This design was run with modified .lib files in place of the original ASAP7 PDK's. Gate delays, capacitances and power were changed (see the excerpt below), so these are not the results of the original ASAP7. The PDK's .lef, .gds and wire RC files are unchanged.

===== config.mk =====
export PLATFORM = asap7
export DESIGN_NAME = envelope_sequencer
export DESIGN_NICKNAME = d
export VERILOG_FILES = /design/src/rtl/envelope_sequencer.sv
export SDC_FILE = /design/constraint.sdc
export NUM_CORES = 1
export LEC_CHECK = 0
export BC_NLDM_LIB_FILES = /design/modified/asap7sc7p5t_AO_RVT_FF_nldm_211120.lib /design/modified/asap7sc7p5t_INVBUF_RVT_FF_nldm_220122.lib /design/modified/asap7sc7p5t_OA_RVT_FF_nldm_211120.lib /design/modified/asap7sc7p5t_SIMPLE_RVT_FF_nldm_211120.lib /design/modified/asap7sc7p5t_SEQ_RVT_FF_nldm_220123.lib
export BUFFER_PORTS_ARGS = -buffer_cell BUFx4_ASAP7_75t_R
export CAP_MARGIN = 10
export CELL_PAD_IN_SITES_DETAIL_PLACEMENT = 2
export CELL_PAD_IN_SITES_GLOBAL_PLACEMENT = 2
export CORE_AREA = 0.5 0.5 10.8 11
export CORNER = BC
export CTS_CLUSTER_DIAMETER = 40
export DETAILED_ROUTE_END_ITERATION = 6
export DIE_AREA = 0 0 11.3 11.5
export MAX_ROUTING_LAYER = M5
export PLACE_DENSITY_LB_ADDON = 0.15
export REMOVE_ABC_BUFFERS = 1
export SYNTH_ARGS = -nofsm -noshare
export SYNTH_HDL_FRONTEND = slang
export SYNTH_SLANG_ARGS = --single-unit

===== constraint.sdc =====
# times in ps, capacitances in fF
create_clock -name i_clk -period 275 [get_ports i_clk]
set_clock_uncertainty 20 [all_clocks]
set_input_delay 0 -clock i_clk [delete_from_list [all_inputs] [get_ports i_clk]]
set_output_delay 0 -clock i_clk [all_outputs]
set_load 2 [all_outputs]

===== src/rtl/envelope_sequencer.sv =====
// Multi-voice 4-bit envelope stepper sharing one synchronous instrument ROM port.
// Optional loop points / note-off release enabled by defining ENVELOPE_SEQUENCER_LOOP_EN.
module envelope_sequencer #(
   parameter logic [7:0] BASE_ADDRESS = 8'h00,
   parameter int         NUM_CHANNELS = 2
) (
   input  logic                      i_clk,
   input  logic                      i_rst,
   input  logic                      i_strobe,
   input  logic [NUM_CHANNELS-1:0]   i_load,
   input  logic [4*NUM_CHANNELS-1:0] i_instrument,
   input  logic [NUM_CHANNELS-1:0]   i_release,
   output logic                      o_busy,
   output logic                      o_valid,
   output logic [4*NUM_CHANNELS-1:0] o_amplitude,
   output logic [7:0]                o_rom_addr,
   input  logic [15:0]               i_rom_data
);

   localparam int            CW      = (NUM_CHANNELS > 1) ? $clog2(NUM_CHANNELS) : 1;
   localparam int            SLOTS   = 1 << CW;
   localparam logic [CW-1:0] LAST_CH = CW'(NUM_CHANNELS - 1);

   typedef enum logic [2:0] {
      IDLE,
      LEN_ADDR,
      LEN_READ,
      LOOP_ADDR,
      LOOP_READ,
      ENV_ADDR,
      ENV_READ,
      DONE
   } state_t;

   state_t          state;
   logic [CW-1:0]   ch;
   logic [CW-1:0]   ch_next;
   logic [SLOTS-1:0] load_q;
   logic [3:0]      inst_r [SLOTS];
   logic [3:0]      len_r  [SLOTS];
   logic [3:0]      idx_r  [SLOTS];
`ifdef ENVELOPE_SEQUENCER_LOOP_EN
   logic [3:0]      loop_r [SLOTS];
   logic [SLOTS-1:0] released_r;
`else
   logic            unused_release;
   assign unused_release = ^i_release;
`endif

   logic [3:0] cur_inst;
   logic [3:0] cur_len;
   logic [3:0] cur_idx;
   logic [3:0] next_idx;

   assign cur_inst = inst_r[ch];
   assign cur_len  = len_r[ch];
   assign cur_idx  = idx_r[ch];
   assign ch_next  = ch + 1'b1;

   function automatic logic [3:0] nib(input logic [15:0] w, input logic [1:0] k);
      return w[{k, 2'b00} +: 4];
   endfunction

   // Step advance: walk to the last step, then jump to the loop point unless released.
   always_comb begin
      next_idx = cur_idx;
      if (cur_idx < cur_len) begin
         next_idx = cur_idx + 4'd1;
      end
`ifdef ENVELOPE_SEQUENCER_LOOP_EN
      else if (loop_r[ch] != 4'hF && loop_r[ch] <= cur_len && !released_r[ch]) begin
         next_idx = loop_r[ch];
      end
`endif
   end

   always_comb begin
      o_rom_addr = 8'h00;
      case (state)
         LEN_ADDR:  o_rom_addr = BASE_ADDRESS + {6'b0, cur_inst[3:2]};
         LOOP_ADDR: o_rom_addr = BASE_ADDRESS + 8'd4 + {6'b0, cur_inst[3:2]};
         ENV_ADDR:  o_rom_addr = BASE_ADDRESS + 8'd8 + {2'b00, cur_inst, 2'b00} + {6'b0, cur_idx[3:2]};
         default:   o_rom_addr = 8'h00;
      endcase
   end

   // Note-on/off are applied to the channel registers at strobe time so the
   // pass itself only has to fetch table data for the current channel.
   always_ff @(posedge i_clk) begin
      if (i_rst) begin
         state       <= IDLE;
         ch          <= '0;
         load_q      <= '0;
         o_busy      <= 1'b0;
         o_valid     <= 1'b0;
         o_amplitude <= '0;
         for (int c = 0; c < SLOTS; c++) begin
            inst_r[c] <= '0;
            len_r[c]  <= '0;
            idx_r[c]  <= '0;
`ifdef ENVELOPE_SEQUENCER_LOOP_EN
            loop_r[c] <= '0;
`endif
         end
`ifdef ENVELOPE_SEQUENCER_LOOP_EN
         released_r <= '0;
`endif
      end else begin
         case (state)
            IDLE: begin
               if (i_strobe) begin
                  o_busy <= 1'b1;
                  load_q <= SLOTS'(i_load);
                  ch     <= '0;
                  for (int c = 0; c < NUM_CHANNELS; c++) begin
                     if (i_load[c]) begin
                        inst_r[c] <= i_instrument[4*c +: 4];
                        idx_r[c]  <= 4'd0;
`ifdef ENVELOPE_SEQUENCER_LOOP_EN
                        released_r[c] <= 1'b0;
                     end else if (i_release[c]) begin
                        released_r[c] <= 1'b1;
`endif
                     end
                  end
                  state <= i_load[0] ? LEN_ADDR : ENV_ADDR;
               end
            end
            LEN_ADDR: state <= LEN_READ;
            LEN_READ: begin
               len_r[ch] <= nib(i_rom_data, cur_inst[1:0]);
`ifdef ENVELOPE_SEQUENCER_LOOP_EN
               state <= LOOP_ADDR;
`else
               state <= ENV_ADDR;
`endif
            end
`ifdef ENVELOPE_SEQUENCER_LOOP_EN
            LOOP_ADDR: state <= LOOP_READ;
            LOOP_READ: begin
               loop_r[ch] <= nib(i_rom_data, cur_inst[1:0]);
               state      <= ENV_ADDR;
            end
`endif
            ENV_ADDR: state <= ENV_READ;
            ENV_READ: begin
               o_amplitude[{ch, 2'b00} +: 4] <= nib(i_rom_data, cur_idx[1:0]);
               idx_r[ch] <= next_idx;
               if (ch == LAST_CH) begin
                  o_valid <= 1'b1;
                  state   <= DONE;
               end else begin
                  ch    <= ch_next;
                  state <= load_q[ch_next] ? LEN_ADDR : ENV_ADDR;
               end
            end
            DONE: begin
               o_valid <= 1'b0;
               o_busy  <= 1'b0;
               state   <= IDLE;
            end
            default: state <= IDLE;
         endcase
      end
   end

endmodule

===== asap7_excerpts/config.mk =====
# Some lines of asap7/config.mk
# The design's config.mk overrides what is set with ?=.
export DONT_USE_CELLS          = *x1p*_ASAP7* *xp*_ASAP7*
export DONT_USE_CELLS          += SDF* ICG*
export MIN_ROUTING_LAYER       ?= M2
export MIN_CLK_ROUTING_LAYER   ?= M4
export MAX_ROUTING_LAYER       ?= M7

===== asap7_excerpts/tech.lef =====
# Some lines of asap7/lef/asap7_tech_1x_201209.lef
LAYER M2
  TYPE ROUTING ;
  DIRECTION HORIZONTAL ;
  WIDTH 0.018 ;
  PITCH 0.045 0.036 ;
END M2
LAYER M3
  TYPE ROUTING ;
  DIRECTION VERTICAL ;
  PITCH 0.036 ;
  WIDTH 0.018 ;
END M3
LAYER M4
  TYPE ROUTING ;
  DIRECTION HORIZONTAL ;
  PITCH 0.048 ;
  WIDTH 0.024 ;
END M4
LAYER M5
  TYPE ROUTING ;
  DIRECTION VERTICAL ;
  PITCH 0.048 ;
  WIDTH 0.024 ;
END M5
LAYER M6
  TYPE ROUTING ;
  DIRECTION HORIZONTAL ;
  PITCH 0.064 ;
  WIDTH 0.032 ;
END M6
LAYER M7
  TYPE ROUTING ;
  DIRECTION VERTICAL ;
  PITCH 0.064 ;
  WIDTH 0.032 ;
  TYPE ROUTING ;
  DIRECTION VERTICAL ;
END M7
# Some lines of asap7/lef/asap7sc7p5t_28_R_1x_220121a.lef
SITE asap7sc7p5t
  CLASS CORE ;
  SIZE 0.054 BY 0.270 ;
END asap7sc7p5t

===== asap7_excerpts/setRC.tcl =====
# Some lines of asap7/setRC.tcl
# Resistance in kohm and capacitance in fF, per um of wire. Final timing uses extracted values instead.
set_layer_rc -layer M2 -resistance 4.62311E-02 -capacitance 1.84542E-01
set_layer_rc -layer M3 -resistance 3.63251E-02 -capacitance 1.53955E-01
set_layer_rc -layer M4 -resistance 2.03083E-02 -capacitance 1.89434E-01
set_layer_rc -layer M5 -resistance 1.93005E-02 -capacitance 1.71593E-01
set_layer_rc -layer M6 -resistance 1.18619E-02 -capacitance 1.76146E-01
set_layer_rc -layer M7 -resistance 1.25311E-02 -capacitance 1.47030E-01
set_wire_rc -signal -resistance 3.23151E-02 -capacitance 1.73323E-01
set_wire_rc -clock -resistance 5.13971E-02 -capacitance 1.44549E-01

===== asap7_excerpts/modified/cells.lib =====
/* modified .lib: these are not the original PDK's values */
/* Excerpt of the modified library that the flow read. It holds, for a selection of cell families,
   the type with the most instances after synthesis of run 1. It also covers part of the worst setup
   path after synthesis of run 1. Some of that path's arcs have their delay table, with only the
   index points near the path's slews and loads. Of an arc's conditions, only those that set its
   delay on the path are kept. Further tables are examples, with their first few index points only.
   Units and nominal conditions, the same in each file, are given once. Everything else is left out.
   */
/* /design/modified/asap7sc7p5t_AO_RVT_FF_nldm_211120.lib (modified) */
library (asap7sc7p5t_AO_RVT_FF_nldm_211120) {
  delay_model : table_lookup;
  capacitive_load_unit (1,ff);
  leakage_power_unit : "1pW";
  time_unit : "1ps";
  voltage_unit : "1V";
  nom_voltage : 0.77;
  lu_table_template (delay_template_7x7_x1) {
    variable_1 : input_net_transition;
    variable_2 : total_output_net_capacitance;
  }
  cell (AO211x2_ASAP7_75t_R) {
    area : 0.23328;
    pin (Y) {
      direction : output;
      function : "(A1 * A2) + (B) + (C)";
      max_capacitance : 92.16;
      timing () {
        related_pin : "B";
        timing_sense : positive_unate;
        timing_type : combinational;
        when : "(A1 * !A2 * !C)";
        cell_rise (delay_template_7x7_x1) {
          index_1 ("5, 10, 20");
          index_2 ("1.44, 2.88");
          values ( \
            "14.5819, 16.7266", \
            "15.7647, 17.9049", \
            "18.3687, 20.4982" \
          );
        }
      }
    }
    pin (A1) {
      direction : input;
      capacitance : 0.879155;
    }
    pin (A2) {
      direction : input;
      capacitance : 0.833082;
    }
    pin (B) {
      direction : input;
      capacitance : 0.79533;
    }
    pin (C) {
      direction : input;
      capacitance : 0.830777;
    }
  }
  cell (AO21x1_ASAP7_75t_R) {
    area : 0.08748;
    leakage_power () {
      value : 140.246;
    }
    pin (Y) {
      direction : output;
      function : "(A1 * A2) + (B)";
      max_capacitance : 46.08;
    }
    pin (A1) {
      direction : input;
      capacitance : 0.545607;
    }
    pin (A2) {
      direction : input;
      capacitance : 0.558072;
    }
    pin (B) {
      direction : input;
      capacitance : 0.558327;
    }
  }
}
/* /design/modified/asap7sc7p5t_INVBUF_RVT_FF_nldm_220122.lib (modified) */
library (asap7sc7p5t_INVBUF_RVT_FF_nldm_211120) {
  lu_table_template (delay_template_7x7_x1) {
    variable_1 : input_net_transition;
    variable_2 : total_output_net_capacitance;
  }
  cell (BUFx2_ASAP7_75t_R) {
    area : 0.0729;
    leakage_power () {
      value : 113.942;
    }
    pin (Y) {
      direction : output;
      function : "A";
      max_capacitance : 92.16;
    }
    pin (A) {
      direction : input;
      capacitance : 0.721303;
    }
  }
  cell (BUFx3_ASAP7_75t_R) {
    area : 0.08748;
    pin (Y) {
      direction : output;
      function : "A";
      max_capacitance : 92.16;
      timing () {
        related_pin : "A";
        timing_sense : positive_unate;
        timing_type : combinational;
        cell_rise (delay_template_7x7_x1) {
          index_1 ("5, 10");
          index_2 ("2.88, 5.76, 11.52");
          values ( \
            "7.5643, 9.21604, 12.2454", \
            "8.42323, 10.0687, 13.0938" \
          );
        }
      }
    }
    pin (A) {
      direction : input;
      capacitance : 0.866891;
    }
  }
  cell (INVx1_ASAP7_75t_R) {
    area : 0.04374;
    leakage_power () {
      value : 58.383;
    }
    pin (Y) {
      direction : output;
      function : "!A";
      max_capacitance : 46.08;
      timing () {
        related_pin : "A";
        timing_sense : negative_unate;
        timing_type : combinational;
        cell_rise (delay_template_7x7_x1) {
          index_1 ("5, 10, 20");
          index_2 ("0.72, 1.44, 2.88");
          values ( \
            "3.29476, 4.54755, 7.0007", \
            "4.23236, 5.61434, 8.05645", \
            "5.55926, 7.39494, 10.2876" \
          );
        }
      }
    }
    pin (A) {
      direction : input;
      capacitance : 0.676879;
    }
  }
}
/* /design/modified/asap7sc7p5t_OA_RVT_FF_nldm_211120.lib (modified) */
library (asap7sc7p5t_OA_RVT_FF_nldm_211120) {
  lu_table_template (delay_template_7x7_x1) {
    variable_1 : input_net_transition;
    variable_2 : total_output_net_capacitance;
  }
  power_lut_template (power_template_7x7_x1) {
    variable_1 : input_transition_time;
    variable_2 : total_output_net_capacitance;
  }
  cell (OA21x2_ASAP7_75t_R) {
    area : 0.10206;
    leakage_power () {
      value : 132.6;
    }
    pin (Y) {
      direction : output;
      function : "(A1 * B) + (A2 * B)";
      max_capacitance : 92.16;
      timing () {
        related_pin : "A1";
        timing_sense : positive_unate;
        timing_type : combinational;
        cell_rise (delay_template_7x7_x1) {
          index_1 ("5, 10, 20");
          index_2 ("1.44, 2.88, 5.76");
          values ( \
            "9.31026, 10.8166, 13.397", \
            "10.1802, 11.687, 14.2653", \
            "11.8481, 13.3394, 15.9124" \
          );
        }
      }
      internal_power () {
        related_pin : "B";
        when : "(!A1 * A2)";
        rise_power (power_template_7x7_x1) {
          index_1 ("5, 10, 20");
          index_2 ("1.44, 2.88, 5.76");
          values ( \
            "0.152559, 0.159619, 0.167486", \
            "0.148413, 0.155005, 0.163291", \
            "0.145072, 0.149789, 0.152694" \
          );
        }
      }
    }
    pin (A1) {
      direction : input;
      capacitance : 0.575072;
    }
    pin (A2) {
      direction : input;
      capacitance : 0.603096;
    }
    pin (B) {
      direction : input;
      capacitance : 0.591779;
    }
  }
}
/* /design/modified/asap7sc7p5t_SIMPLE_RVT_FF_nldm_211120.lib (modified) */
library (asap7sc7p5t_SIMPLE_RVT_FF_nldm_250407) {
  lu_table_template (delay_template_7x7) {
    variable_1 : input_net_transition;
    variable_2 : total_output_net_capacitance;
  }
  power_lut_template (power_template_7x7) {
    variable_1 : input_transition_time;
    variable_2 : total_output_net_capacitance;
  }
  cell (AND2x2_ASAP7_75t_R) {
    area : 0.08748;
    cell_leakage_power : 126.118;
    leakage_power () {
      value : 126.118;
    }
    pin (Y) {
      direction : output;
      function : "(A * B)";
      max_capacitance : 92.16;
      internal_power () {
        related_pin : "B";
        rise_power (power_template_7x7) {
          index_1 ("5, 10, 20");
          index_2 ("1.44, 2.88, 5.76");
          values ( \
            "0.352259, 0.364022, 0.375345", \
            "0.346933, 0.357215, 0.369683", \
            "0.340229, 0.346589, 0.359944" \
          );
        }
      }
    }
    pin (A) {
      direction : input;
      capacitance : 0.588148;
    }
    pin (B) {
      direction : input;
      capacitance : 0.600091;
    }
  }
  cell (AND2x4_ASAP7_75t_R) {
    area : 0.1458;
    pin (Y) {
      direction : output;
      function : "(A * B)";
      max_capacitance : 184.32;
      timing () {
        related_pin : "B";
        timing_sense : positive_unate;
        timing_type : combinational;
        cell_rise (delay_template_7x7) {
          index_1 ("20, 40");
          index_2 ("2.88, 5.76");
          values ( \
            "19.3504, 22.0327", \
            "22.9361, 25.6558" \
          );
        }
      }
    }
    pin (A) {
      direction : input;
      capacitance : 1.17342;
    }
    pin (B) {
      direction : input;
      capacitance : 1.13079;
    }
  }
  cell (AND5x1_ASAP7_75t_R) {
    area : 0.11664;
    pin (Y) {
      direction : output;
      function : "(A * B * C * D * E)";
      max_capacitance : 368.64;
      timing () {
        related_pin : "D";
        timing_sense : positive_unate;
        timing_type : combinational;
        cell_rise (delay_template_7x7) {
          index_1 ("5, 10, 20");
          index_2 ("5.76, 11.52, 23.04");
          values ( \
            "45.9228, 62.9545, 95.5552", \
            "46.7405, 63.7889, 96.4064", \
            "48.1572, 65.1839, 97.8034" \
          );
        }
      }
    }
    pin (A) {
      direction : input;
      capacitance : 0.588412;
    }
    pin (B) {
      direction : input;
      capacitance : 0.541881;
    }
    pin (C) {
      direction : input;
      capacitance : 0.540411;
    }
    pin (D) {
      direction : input;
      capacitance : 0.540076;
    }
    pin (E) {
      direction : input;
      capacitance : 0.582821;
    }
  }
  cell (NAND2x1_ASAP7_75t_R) {
    area : 0.08748;
    cell_leakage_power : 135.092;
    leakage_power () {
      value : 135.092;
    }
    pin (Y) {
      direction : output;
      function : "(!A) + (!B)";
      max_capacitance : 46.08;
      timing () {
        related_pin : "A";
        timing_sense : negative_unate;
        timing_type : combinational;
        cell_rise (delay_template_7x7) {
          index_1 ("5, 10");
          index_2 ("0.72, 1.44, 2.88");
          values ( \
            "8.29779, 10.4402, 14.6048", \
            "10.0516, 12.2068, 16.3997" \
          );
        }
      }
    }
    pin (A) {
      direction : input;
      capacitance : 1.19767;
    }
    pin (B) {
      direction : input;
      capacitance : 1.19941;
    }
  }
  cell (NOR2x1_ASAP7_75t_R) {
    area : 0.08748;
    cell_leakage_power : 98.168;
    leakage_power () {
      value : 98.168;
    }
    pin (Y) {
      direction : output;
      function : "(!A * !B)";
      max_capacitance : 46.08;
      timing () {
        related_pin : "A";
        timing_sense : negative_unate;
        timing_type : combinational;
        cell_rise (delay_template_7x7) {
          index_1 ("5, 10");
          index_2 ("0.72, 1.44");
          values ( \
            "6.72714, 8.60009", \
            "7.93548, 9.86821" \
          );
        }
      }
    }
    pin (A) {
      direction : input;
      capacitance : 1.08944;
    }
    pin (B) {
      direction : input;
      capacitance : 1.10419;
    }
  }
  cell (OR3x1_ASAP7_75t_R) {
    area : 0.08748;
    cell_leakage_power : 147.07;
    leakage_power () {
      value : 147.07;
    }
    pin (Y) {
      direction : output;
      function : "(A) + (B) + (C)";
      max_capacitance : 46.08;
      timing () {
        related_pin : "A";
        timing_sense : positive_unate;
        timing_type : combinational;
        cell_rise (delay_template_7x7) {
          index_1 ("5, 10");
          index_2 ("0.72, 1.44");
          values ( \
            "6.89002, 8.32561", \
            "7.86062, 9.29803" \
          );
        }
      }
    }
    pin (A) {
      direction : input;
      capacitance : 0.542567;
    }
    pin (B) {
      direction : input;
      capacitance : 0.508945;
    }
    pin (C) {
      direction : input;
      capacitance : 0.536402;
    }
  }
  cell (TIELOx1_ASAP7_75t_R) {
    area : 0.04374;
    cell_leakage_power : 2.65974;
    leakage_power () {
      value : 2.65974;
    }
    pin (L) {
      direction : output;
      function : "0";
    }
  }
  cell (XNOR2x2_ASAP7_75t_R) {
    area : 0.16038;
    cell_leakage_power : 304.099;
    leakage_power () {
      value : 304.099;
    }
    pin (Y) {
      direction : output;
      function : "(A * B) + (!A * !B)";
      max_capacitance : 92.16;
      timing () {
        related_pin : "A";
        timing_sense : non_unate;
        timing_type : combinational;
        cell_rise (delay_template_7x7) {
          index_1 ("5, 10");
          index_2 ("1.44, 2.88");
          values ( \
            "12.0265, 13.3416", \
            "12.6966, 14.0148" \
          );
        }
      }
    }
    pin (A) {
      direction : input;
      capacitance : 0.941549;
    }
    pin (B) {
      direction : input;
      capacitance : 0.882476;
    }
  }
}
/* /design/modified/asap7sc7p5t_SEQ_RVT_FF_nldm_220123.lib (modified) */
library (asap7sc7p5t_SEQ_RVT_FF_nldm_220123) {
  lu_table_template (delay_template_7x7) {
    variable_1 : input_net_transition;
    variable_2 : total_output_net_capacitance;
  }
  power_lut_template (passive_power_template_7x1) {
    variable_1 : input_transition_time;
  }
  cell (DFFHQNx1_ASAP7_75t_R) {
    area : 0.2916;
    leakage_power () {
      value : 254.68;
    }
    pin (QN) {
      direction : output;
      function : "IQN";
      max_capacitance : 46.08;
      timing () {
        related_pin : "CLK";
        timing_sense : non_unate;
        timing_type : rising_edge;
        cell_rise (delay_template_7x7) {
          index_1 ("5, 10");
          index_2 ("2.88, 5.76");
          values ( \
            "37.0036, 44.9351", \
            "38.3428, 46.2921" \
          );
        }
      }
    }
    pin (CLK) {
      direction : input;
      capacitance : 0.443708;
      internal_power () {
        when : "(!D * !QN)";
        fall_power (passive_power_template_7x1) {
          index_1 ("5, 10, 20");
          values ( \
            "0.452562, 0.448909, 0.445657" \
          );
        }
      }
    }
    pin (D) {
      direction : input;
      capacitance : 0.528147;
    }
    ff (IQN,IQNN) {
      clocked_on : "CLK";
      next_state : "!D";
    }
  }
}

# results with the modified .lib
# Use of the excerpt's cells after synthesis of run 1

Cells by type:

| cell type                     | count | area of all instances (um2) |
|---|---|---|
| DFFHQNx1                      | 40    | 11.664 |
| AND2x2                        | 40    | 3.499 |
| OA21x2                        | 27    | 2.756 |
| INVx1                         | 26    | 1.137 |
| AO21x1                        | 23    | 2.012 |
| NAND2x1                       | 21    | 1.837 |
| NOR2x1                        | 18    | 1.575 |
| OR3x1                         | 16    | 1.400 |
| BUFx2                         | 16    | 1.166 |
| XNOR2x2                       | 5     | 0.802 |
| BUFx3                         | 3     | 0.262 |
| AO211x2                       | 2     | 0.467 |
| AND5x1                        | 2     | 0.233 |
| AND2x4                        | 1     | 0.146 |
| TIELOx1                       | 1     | 0.044 |
| types not in the excerpt (19) | 68    | 8.063 |
| total                         | 309   | 37.062 |

# Worst setup path after synthesis of run 1, arc by arc

Ideal clock, no wire load.

Kind: flip-flop to flip-flop
Clock arrival at the launching flip-flop: 0.0 ps

Arc by arc:

| cell type | arc     | transitions | input slew (ps) | load capacitance (fF) | arc delay (ps) |
|---|---|---|---|---|---|
| DFFHQNx1  | CLK->QN | rise->rise  | 0.0             | 4.35                  | 39.7 |
| AND2x4    | B->Y    | rise->rise  | 29.7            | 1.64                  | 19.9 |
| AO21x1    | B->Y    | rise->rise  | 7.6             | 0.87                  | 9.7 |
| BUFx3     | A->Y    | rise->rise  | 7.5             | 5.36                  | 9.4 |
| AO32x1    | B2->Y   | rise->rise  | 7.9             | 1.62                  | 17.3 |
| AO21x1    | A1->Y   | rise->rise  | 12.7            | 0.87                  | 11.8 |
| BUFx3     | A->Y    | rise->rise  | 7.3             | 5.82                  | 9.6 |
| AND5x1    | D->Y    | rise->rise  | 8.4             | 0.78                  | 31.8 |
| AO211x2   | B->Y    | rise->rise  | 13.7            | 0.53                  | 15.4 |

Data arrival time: 164.6 ps
Required time: 242.0 ps
Slack: 77.4 ps

# results with the modified .lib
==> results.json, run 1 <==
{
  "htree_levels": 2,
  "fp.dieH_um": 11.50,
  "yosys_warnings": 1,
  "cp.arrival_ps": 215,
  "drc": 0,
  "p_sw_mw": 0.1444,
  "endpoint": "idx_r[0][1]$_SDFFCE_PN0P_",
  "drt-pass1-iter-count": 4,
  "rsz0062_at_grt": "no",
  "min_path_cells": 5,
  "synth_cells": 309,
  "pwr-share-comb": 0.336,
  "final-hold-violation-count": 0,
  "cpPeakStageDelay_ps": 42,
  "power_density_nw_per_um2": 7345,
  "syn_area_sq_um": 37.06,
  "synth_area_per_cell_sq_um": 0.1199,
  "wl_m3_um": 546,
  "clk_latency_ps": 23,
  "cp.required_ps": 273,
  "nets": 462,
  "ys_seq_area_frac": 0.3147,
  "pwr-share-seq": 0.416,
  "synth.largest_area_cell": "DFFHQNx1",
  "synthFlopType": "DFFHQNx1",
  "synth.distinct_cells": 34,
  "tritoncts": "built",
  "io_pins": 49,
  "crit_chain": "INVx2 > AO21x2 > AO32x1 > AO21x1 > AND5x1 > AO211x2",
  "dp.final_hpwl_um": 652.1,
  "worstPathMaxFanout": 16,
  "setup_viol": 0,
  "grt_first_pass_wirelength_um": 1741,
  "drive_above_1_share": 0.5602,
  "antenna_left": 0,
  "wire_per_inst_um": 2.081,
  "drv_slew": 0,
  "final_core_util": 0.4706,
  "wl_um": 1057,
  "grt_max_degree": 21,
  "num_antenna_cells": 0,
  "hold_buffers": 86,
  "cts.sinks": 40,
  "cts-buffers-inserted": 5,
  "gp_congestion": 0.5449,
  "row_count": 38,
  "ys_ff_latch": 40,
  "yosys-top-cells-count": "40 x AND2x2, 40 x DFFHQNx1, 27 x OA21x2",
  "intPower_mw": 0.2194,
  "grt.overflow.total": 0,
  "async_flop_share": 0,
  "post-route-period-util": 0.7892,
  "status": "complete, no violations",
  "period_needed_ps": 217.0,
  "maxCapViolCount": 0,
  "die_area_sq_um": 130.0,
  "area_growth_pct": 33.68,
  "cp-start-kind": "register",
  "swShare": 0.3969,
  "slew_headroom": 0.7547,
  "post_cts_resized": 0,
  "root_buffer": "BUFx2",
  "r2r_end": "idx_r[0][1]$_SDFFCE_PN0P_",
  "p_leak_nw": 50.13,
  "grt_usage": 0.1393,
  "critical_path_class": "reg2reg",
  "clockBufferDepth": 2,
  "drt-initial-drc-count": 68,
  "reg2reg_setup_slack_ps": 58,
  "synthTopCellsByArea": "DFFHQNx1 31%, AND2x2 9.4%, OA21x2 7.4%, OA211x2 5.7%, AO21x1 5.4%",
  "cp_slowest_cell": "DFFHQNx1",
  "clk_pin_slew_ps": 14,
  "fin_setup_tns_ps": 0,
  "fmax_ghz": 4.608,
  "synth_top_cell_area_share": 0.3147,
  "io_buffers": 45,
  "peakVddDrop_mv": 1.825,
  "holdCritPathClass": "in2reg",
  "reg2regPathDepth": 6,
  "post-cts-setup-buffer-count": 0,
  "timing_worst_slew_pin_value_ps": 78.50,
  "routed_via_density": 6.323,
  "die_w_um": 11.30,
  "core_area_sq_um": 105.3,
  "grt_pass1_vias": 3396,
  "vias": 3212,
  "clock_power_share": 0.247,
  "endpoint_kind": "register",
  "start_util": 0.3521,
  "routed-wl-m4_um": 56,
  "wl_m2_um": 428
}
cell families after synthesis:
family / Yosys count / share of synthesized area
buffers and inverters: 46 / 0.07081
AO/OA/AOI/OAI: 95 / 0.2817
AND/OR/NAND/NOR: 121 / 0.3057
other: 1 / 0.001180
XOR/XNOR: 6 / 0.02596
flip-flops: 40 / 0.3147
worst max-delay path: cells and delay by family (launching register included):
family | cells | cell delay [ps]
AO/OA/AOI/OAI | 4 | 93
flip-flops | 1 | 42
AND/OR/NAND/NOR | 1 | 36
buffers and inverters | 1 | 19
how the worst min path moves through the flow:
stage | from | endpoint | slack (ps)
3_5_place_dp | i_instrument[2] | inst_r[0][2]$_SDFFCE_PN0P_ | -7
3_3_place_gp | i_instrument[2] | inst_r[0][2]$_SDFFCE_PN0P_ | -7
2_1_floorplan | i_rst | state[1]$_SDFFE_PP0P_ | -23
6_report | i_rom_data[12] | o_amplitude[4]$_SDFFE_PP0P_ | 1
4_1_cts | i_rom_data[13] | o_amplitude[5]$_SDFFE_PP0P_ | 0.3
5_1_grt | i_rom_data[4] | o_amplitude[4]$_SDFFE_PP0P_ | 0.4
metal layers:
metal,track usage,vias up,part of all wire
M1,-,1299,-
M2,0.2401,1762,0.40
M3,0.2239,116,0.52
M4,0.02941,35,0.053
M5,0.02566,0,0.023
M6,-,0,0
M7,-,-,0
cell usage in the layout (no fill, tap or decap), types with 18 or more instances in the layout:
cell / synthesis / layout
AO21x1: 23 / 23
AND2x2: 40 / 40
BUFx4: 0 / 45
DFFHQNx1: 40 / 40
OA21x2: 27 / 27
NOR2x1: 18 / 18
BUFx2: 16 / 91
OA211x2: 18 / 18
NAND2x1: 21 / 21
INVx1: 26 / 28
power by group through the flow:
| stage | clock network, mW | logic (mW) | registers (mW) |
|---|---|---|---|
| 2_1_floorplan | 0 | 0.0669 | 0.157 |
| 3_3_place_gp | 0 | 0.0945 | 0.155 |
| 3_5_place_dp | 0 | 0.0951 | 0.155 |
| 4_1_cts | 0.0930 | 0.119 | 0.151 |
| 5_1_grt | 0.0975 | 0.129 | 0.152 |
| 6_report | 0.0900 | 0.122 | 0.151 |
area by class of cell:
type                       instances  area [sq um]
clock buffer                       6        0.4811
clock inverter                     2       0.08748
fill                             742         55.72
inverter                          27         1.196
multi-input combinational        222         22.73
sequential                        40         11.66
tap                               76         2.216
tie                                1       0.04374
timing repair buffer             134         11.12
sequential cells by signal, summed over array words and instances, names as in the netlist, named ones only:
name	flops
o_amplitude	8
len_r	8
o_valid	1
inst_r	8
load_q	1
ch	1
state	3
idx_r	8
o_busy	1
through the flow:
stage | cells | total power [mW] | area (sq um) | hold slack, ps | setup slack, ps
5_1_grt | 508 | 0.3787 | 49.54 | 0.3800 | 52.25
3_3_place_gp | 414 | 0.2499 | 42.70 | -6.947 | 53.83
3_5_place_dp | 414 | 0.2506 | 42.70 | -6.889 | 51.83
6_report | 508 | 0.3639 | 49.54 | 1.362 | 57.98
2_1_floorplan | 290 | 0.2238 | 35.63 | -22.92 | 44.75
4_1_cts | 508 | 0.3633 | 49.54 | 0.2913 | 56.78
(Power assumes the default switching activity.)
==> run 2, diff against run 1 <==
==> constraint.sdc (replaced) <==
# times in ps, capacitances in fF
create_clock -name i_clk -period 200 [get_ports i_clk]
set_clock_uncertainty 20 [all_clocks]
set_input_delay 0 -clock i_clk [delete_from_list [all_inputs] [get_ports i_clk]]
set_output_delay 0 -clock i_clk [all_outputs]
set_load 2 [all_outputs]
# results with the modified .lib
==> results.json, run 2 (same netlist as run 1, synthesis figures left out) <==
{
  "status": "complete, no violations",
  "holdCritPathClass": "in2reg",
  "clock_power_share": 0.258,
  "gp_congestion": 0.5510,
  "start_util": 0.3521,
  "pwr-share-seq": 0.410,
  "grt.overflow.total": 0,
  "fp.dieH_um": 11.50,
  "drc": 0,
  "vias": 3318,
  "io_pins": 49,
  "io_buffers": 45,
  "holdWs_ps": 0.4350,
  "final_common_cell": "BUFx2",
  "critical_path_class": "reg2reg",
  "layout_common_cells": "84 x BUFx2, 45 x BUFx4, 40 x AND2x2, 40 x DFFHQNx1, 27 x OA21x2",
  "power_density_nw_per_um2": 10170,
  "final_core_util": 0.4784,
  "wl_m2_um": 441,
  "grt_first_pass_wirelength_um": 1752,
  "clk_pin_slew_ps": 15,
  "peakVddDrop_mv": 2.769,
  "slew_headroom": 0.7622,
  "cp-start-kind": "register",
  "min_path_cells": 5,
  "wire_per_inst_um": 2.128,
  "cp.required_ps": 199,
  "crit_chain": "AND4x2 > NAND2x2 > NAND3x1 > NOR2x1 > AO211x2",
  "drive_above_1_share": 0.5731,
  "htree_levels": 2,
  "area_growth_pct": 35.88,
  "tritoncts": "built",
  "top_layer": "M5",
  "root_buffer": "BUFx2",
  "swShare": 0.3959,
  "cts.sinks": 40,
  "antenna_left": 0,
  "cts-buffers-inserted": 5,
  "drt-pass1-iter-count": 4,
  "wl_um": 1094,
  "routed_via_density": 6.455,
  "grt_max_degree": 21,
  "die_w_um": 11.30,
  "pwr-share-comb": 0.331,
  "wl_m3_um": 570,
  "reg2regPathDepth": 5,
  "worstPathMaxFanout": 6,
  "cpPeakStageDelay_ps": 47,
  "endpoint_kind": "register",
  "core_area_sq_um": 105.3,
  "maxCapViolCount": 0,
  "row_count": 38,
  "final-hold-violation-count": 0,
  "nets": 469,
  "cp.arrival_ps": 189,
  "die_area_sq_um": 130.0,
  "cp_slowest_cell": "AND4x2",
  "num_antenna_cells": 0,
  "p_sw_mw": 0.2028,
  "timing_worst_slew_pin_value_ps": 76.11,
  "drv_slew": 0,
  "fmax_ghz": 5.270,
  "routed-wl-m4_um": 60,
  "p_leak_nw": 52.17,
  "grt_pass1_vias": 3436,
  "clockBufferDepth": 2,
  "grt_usage": 0.1414,
  "period_needed_ps": 189.8,
  "drt-initial-drc-count": 22,
  "post-route-period-util": 0.9488,
  "dp.final_hpwl_um": 690.7,
  "setup_viol": 0,
  "intPower_mw": 0.3093,
  "rsz0062_at_grt": "no",
  "clk_latency_ps": 23
}
-- run 2: changes by cell type in the layout (fill, tap and decap cells not counted), sizes merged --
cell,delta
INV,-2
BUF,+8
-- run 2: metal layers --
| metal | global-route usage | vias to the layer above |
|---|---|---|
| M4 | 0.03416 | 31 |
| M3 | 0.2298 | 126 |
| M5 | 0.02312 | 0 |
| M1 | - | 1312 |
| M6 | - | 0 |
| M7 | - | - |
| M2 | 0.2395 | 1849 |
-- run 2: timing repair --
item,4_1_cts,5_1_grt
setup buffers,0,2
resized for setup,0,1
endpoints found under the setup margin,0,2
hold buffers,79,0
hold endpoints to repair,34,0
-- run 2: layout make-up --
type,count,area (sq um)
inverter,27,1.196
multi-input combinational,222,22.74
sequential,40,11.66
tie,1,0.04374
clock buffer,7,0.5978
timing repair buffer,141,11.90
tap,76,2.216
fill,756,54.91
-- run 2: critical path: cells and delay by family (launching register included) --
kind | cells | cell delay (ps)
flip-flops | 1 | 46
AO/OA/AOI/OAI | 1 | 15
AND/OR/NAND/NOR | 4 | 103
-- run 2: path summary, 6_finish.rpt --
kind	from	end	slack, ps
max	state[2]$_SDFFE_PP0P_	idx_r[0][1]$_SDFFCE_PN0P_	10
min	i_rom_data[6]	len_r[1][2]$_SDFFCE_PN0P_	0.4
max reg2reg	state[2]$_SDFFE_PP0P_	idx_r[0][1]$_SDFFCE_PN0P_	10
min reg2reg	len_r[0][1]$_SDFFCE_PN0P_	len_r[0][1]$_SDFFCE_PN0P_	15
-- run 2: power by group through the flow --
stage          Clock, mW  Combinational (mW)  Sequential, mW
3_5_place_dp           0               0.134           0.215
6_report           0.132               0.170           0.210
3_3_place_gp           0               0.133           0.215
5_1_grt            0.140               0.179           0.211
4_1_cts            0.132               0.163           0.209
2_1_floorplan          0              0.0920           0.216
-- run 2: stage by stage --
step	cells	power, mW	area (sq um)	setup TNS, ps	setup slack [ps]
finish	514	0.5121	50.36	0	10.25
CTS	512	0.5047	50.17	0	5.329
floorplan	290	0.3077	35.63	-139.1	-30.25
detailed placement	426	0.3488	43.81	0	11.13
global placement	426	0.3473	43.81	0	11.82
global route	514	0.5293	50.36	0	6.025
==> run 3, diff against run 2 <==
==> config.mk (replaced) <==
export PLATFORM = asap7
export DESIGN_NAME = envelope_sequencer
export DESIGN_NICKNAME = d
export VERILOG_FILES = /design/src/rtl/envelope_sequencer.sv
export SDC_FILE = /design/constraint.sdc
export NUM_CORES = 1
export LEC_CHECK = 0
export BC_NLDM_LIB_FILES = /design/modified/asap7sc7p5t_AO_RVT_FF_nldm_211120.lib /design/modified/asap7sc7p5t_INVBUF_RVT_FF_nldm_220122.lib /design/modified/asap7sc7p5t_OA_RVT_FF_nldm_211120.lib /design/modified/asap7sc7p5t_SIMPLE_RVT_FF_nldm_211120.lib /design/modified/asap7sc7p5t_SEQ_RVT_FF_nldm_220123.lib
export CAP_MARGIN = 10
export CELL_PAD_IN_SITES_DETAIL_PLACEMENT = 2
export CELL_PAD_IN_SITES_GLOBAL_PLACEMENT = 2
export CORE_AREA = 0.5 0.5 10.3 10.5
export CORNER = BC
export CTS_CLUSTER_DIAMETER = 40
export DETAILED_ROUTE_END_ITERATION = 6
export DIE_AREA = 0 0 10.8 11
export DONT_BUFFER_PORTS = 1
export MAX_ROUTING_LAYER = M5
export PLACE_DENSITY_LB_ADDON = 0.12
export REMOVE_ABC_BUFFERS = 1
export SYNTH_ARGS = -nofsm -noshare
export SYNTH_HDL_FRONTEND = slang
export SYNTH_SLANG_ARGS = --single-unit
# results with the modified .lib
==> results.json, run 3 (same netlist as run 1, synthesis figures left out) <==
{
  "endpoint": "len_r[1][3]$_SDFFCE_PN0P_",
  "wl_m2_um": 512,
  "root_buffer": "BUFx2",
  "die_area_sq_um": 118.8,
  "wl_um": 1368,
  "holdWs_ps": 3.578,
  "finalInstanceArea_sq_um": 50.01,
  "cp.arrival_ps": 197,
  "fmax_ghz": 5.056,
  "cp-start-kind": "register",
  "reg2reg_setup_slack_ps": 2,
  "timing_worst_slew_pin_value_ps": 78.18,
  "layout_common_cells": "141 x BUFx2, 40 x AND2x2, 40 x DFFHQNx1",
  "antenna_left": 0,
  "grt.overflow.total": 0,
  "post-route-period-util": 0.9889,
  "routed-wl-m4_um": 78,
  "row_count": 36,
  "peakVddDrop_mv": 2.972,
  "routed_via_density": 6.761,
  "io_buffers": 0,
  "num_antenna_cells": 0,
  "endpoint_kind": "register",
  "htree_levels": 2,
  "clk_latency_ps": 24,
  "p_leak_nw": 51.27,
  "clockBufferDepth": 2,
  "power_density_nw_per_um2": 10910,
  "wire_per_inst_um": 2.616,
  "drv_slew": 0,
  "status": "complete, no violations",
  "r2r_end": "len_r[1][3]$_SDFFCE_PN0P_",
  "start_util": 0.3923,
  "slew_headroom": 0.7557,
  "drt-pass1-iter-count": 2,
  "grt_max_degree": 21,
  "area_growth_pct": 34.93,
  "die_w_um": 10.80,
  "dp.final_hpwl_um": 640,
  "drc": 0,
  "place_area_sq_um": 39.19,
  "maxCapViolCount": 0,
  "grt_first_pass_wirelength_um": 1726,
  "io_pins": 49,
  "worstPathMaxFanout": 8,
  "gp_congestion": 0.5730,
  "setup_viol": 0,
  "vias": 3536,
  "tritoncts": "built",
  "critical_path_class": "reg2reg",
  "holdCritPathClass": "in2reg",
  "cts.sinks": 40,
  "final_core_util": 0.5293,
  "cp.required_ps": 199,
  "grt_pass1_vias": 3351,
  "cts-buffers-inserted": 5,
  "period_needed_ps": 197.8,
  "final_common_cell": "BUFx2",
  "clk_pin_slew_ps": 18,
  "drt-initial-drc-count": 42,
  "fillCellCount": 718,
  "reg2regPathDepth": 11,
  "total_power_mw": 0.5455,
  "grt_usage": 0.1521,
  "nets": 481,
  "core_area_sq_um": 94.48,
  "drive_above_1_share": 0.5854,
  "fin_setup_tns_ps": 0,
  "wl_m3_um": 745,
  "fp.dieH_um": 11,
  "final-hold-violation-count": 0
}
run 3: metrics by stage:
stage | std cells | worst slack (ps)
global route | 523 | -0.1929
CTS | 488 | 1.381
global placement | 378 | 11.65
floorplan | 290 | -30.25
detailed placement | 378 | 10.16
finish | 523 | 2.219
run 3: critical path, stage by stage, from the launching register on:
cell and delay [ps]:
DFFHQNx1 39, BUFx3 12, AND2x2 18, AO21x2 22, AND2x2 19, OR3x1 15, BUFx2 8, OA21x2 7
BUFx2 7, BUFx2 8, OA21x2 9, BUFx2 7
run 3: worst min path at each step:
stage	from	to	slack (ps)	depth (start not counted)
after floorplan	i_rst	state[1]$_SDFFE_PP0P_	-23	1
after global placement	i_rst	state[1]$_SDFFE_PP0P_	-19	1
after detailed placement	i_rst	state[1]$_SDFFE_PP0P_	-19	1
after CTS	i_instrument[2]	inst_r[0][2]$_SDFFCE_PN0P_	-31	3
after global routing	i_instrument[1]	inst_r[0][1]$_SDFFCE_PN0P_	3	8
final	i_instrument[1]	inst_r[0][1]$_SDFFCE_PN0P_	4	8
run 3: area by class of cell:
| class | instances | area, sq um | area share |
|---|---|---|---|
| tie | 1 | 0.04374 | 0.0008746 |
| tap | 72 | 2.100 | 0.04198 |
| clock buffer | 6 | 0.5978 | 0.01195 |
| sequential | 40 | 11.66 | 0.2332 |
| inverter | 27 | 1.210 | 0.02420 |
| clock inverter | 2 | 0.1312 | 0.002624 |
| multi-input combinational | 222 | 22.74 | 0.4548 |
| timing repair buffer | 153 | 11.52 | 0.2303 |
run 3: repair_timing:
item,CTS,global route
hold endpoints to repair,40,8
gates resized for setup,0,2
setup buffers,0,1
setup endpoints to repair,0,3
hold buffers,102,34
run 3: where the power goes:
group          switching, mW  internal, mW
clock                  0.107        0.0409
sequential            0.0123         0.197
combinational          0.108        0.0812
run 3: per-layer routing:
layer	global-route usage	up-vias	share of wire
M2	0.2571	1977	0.37
M1	-	1337	-
M3	0.2530	187	0.54
M6	-	0	0
M4	0.02633	35	0.057
M5	0.02792	0	0.024
M7	-	-	0
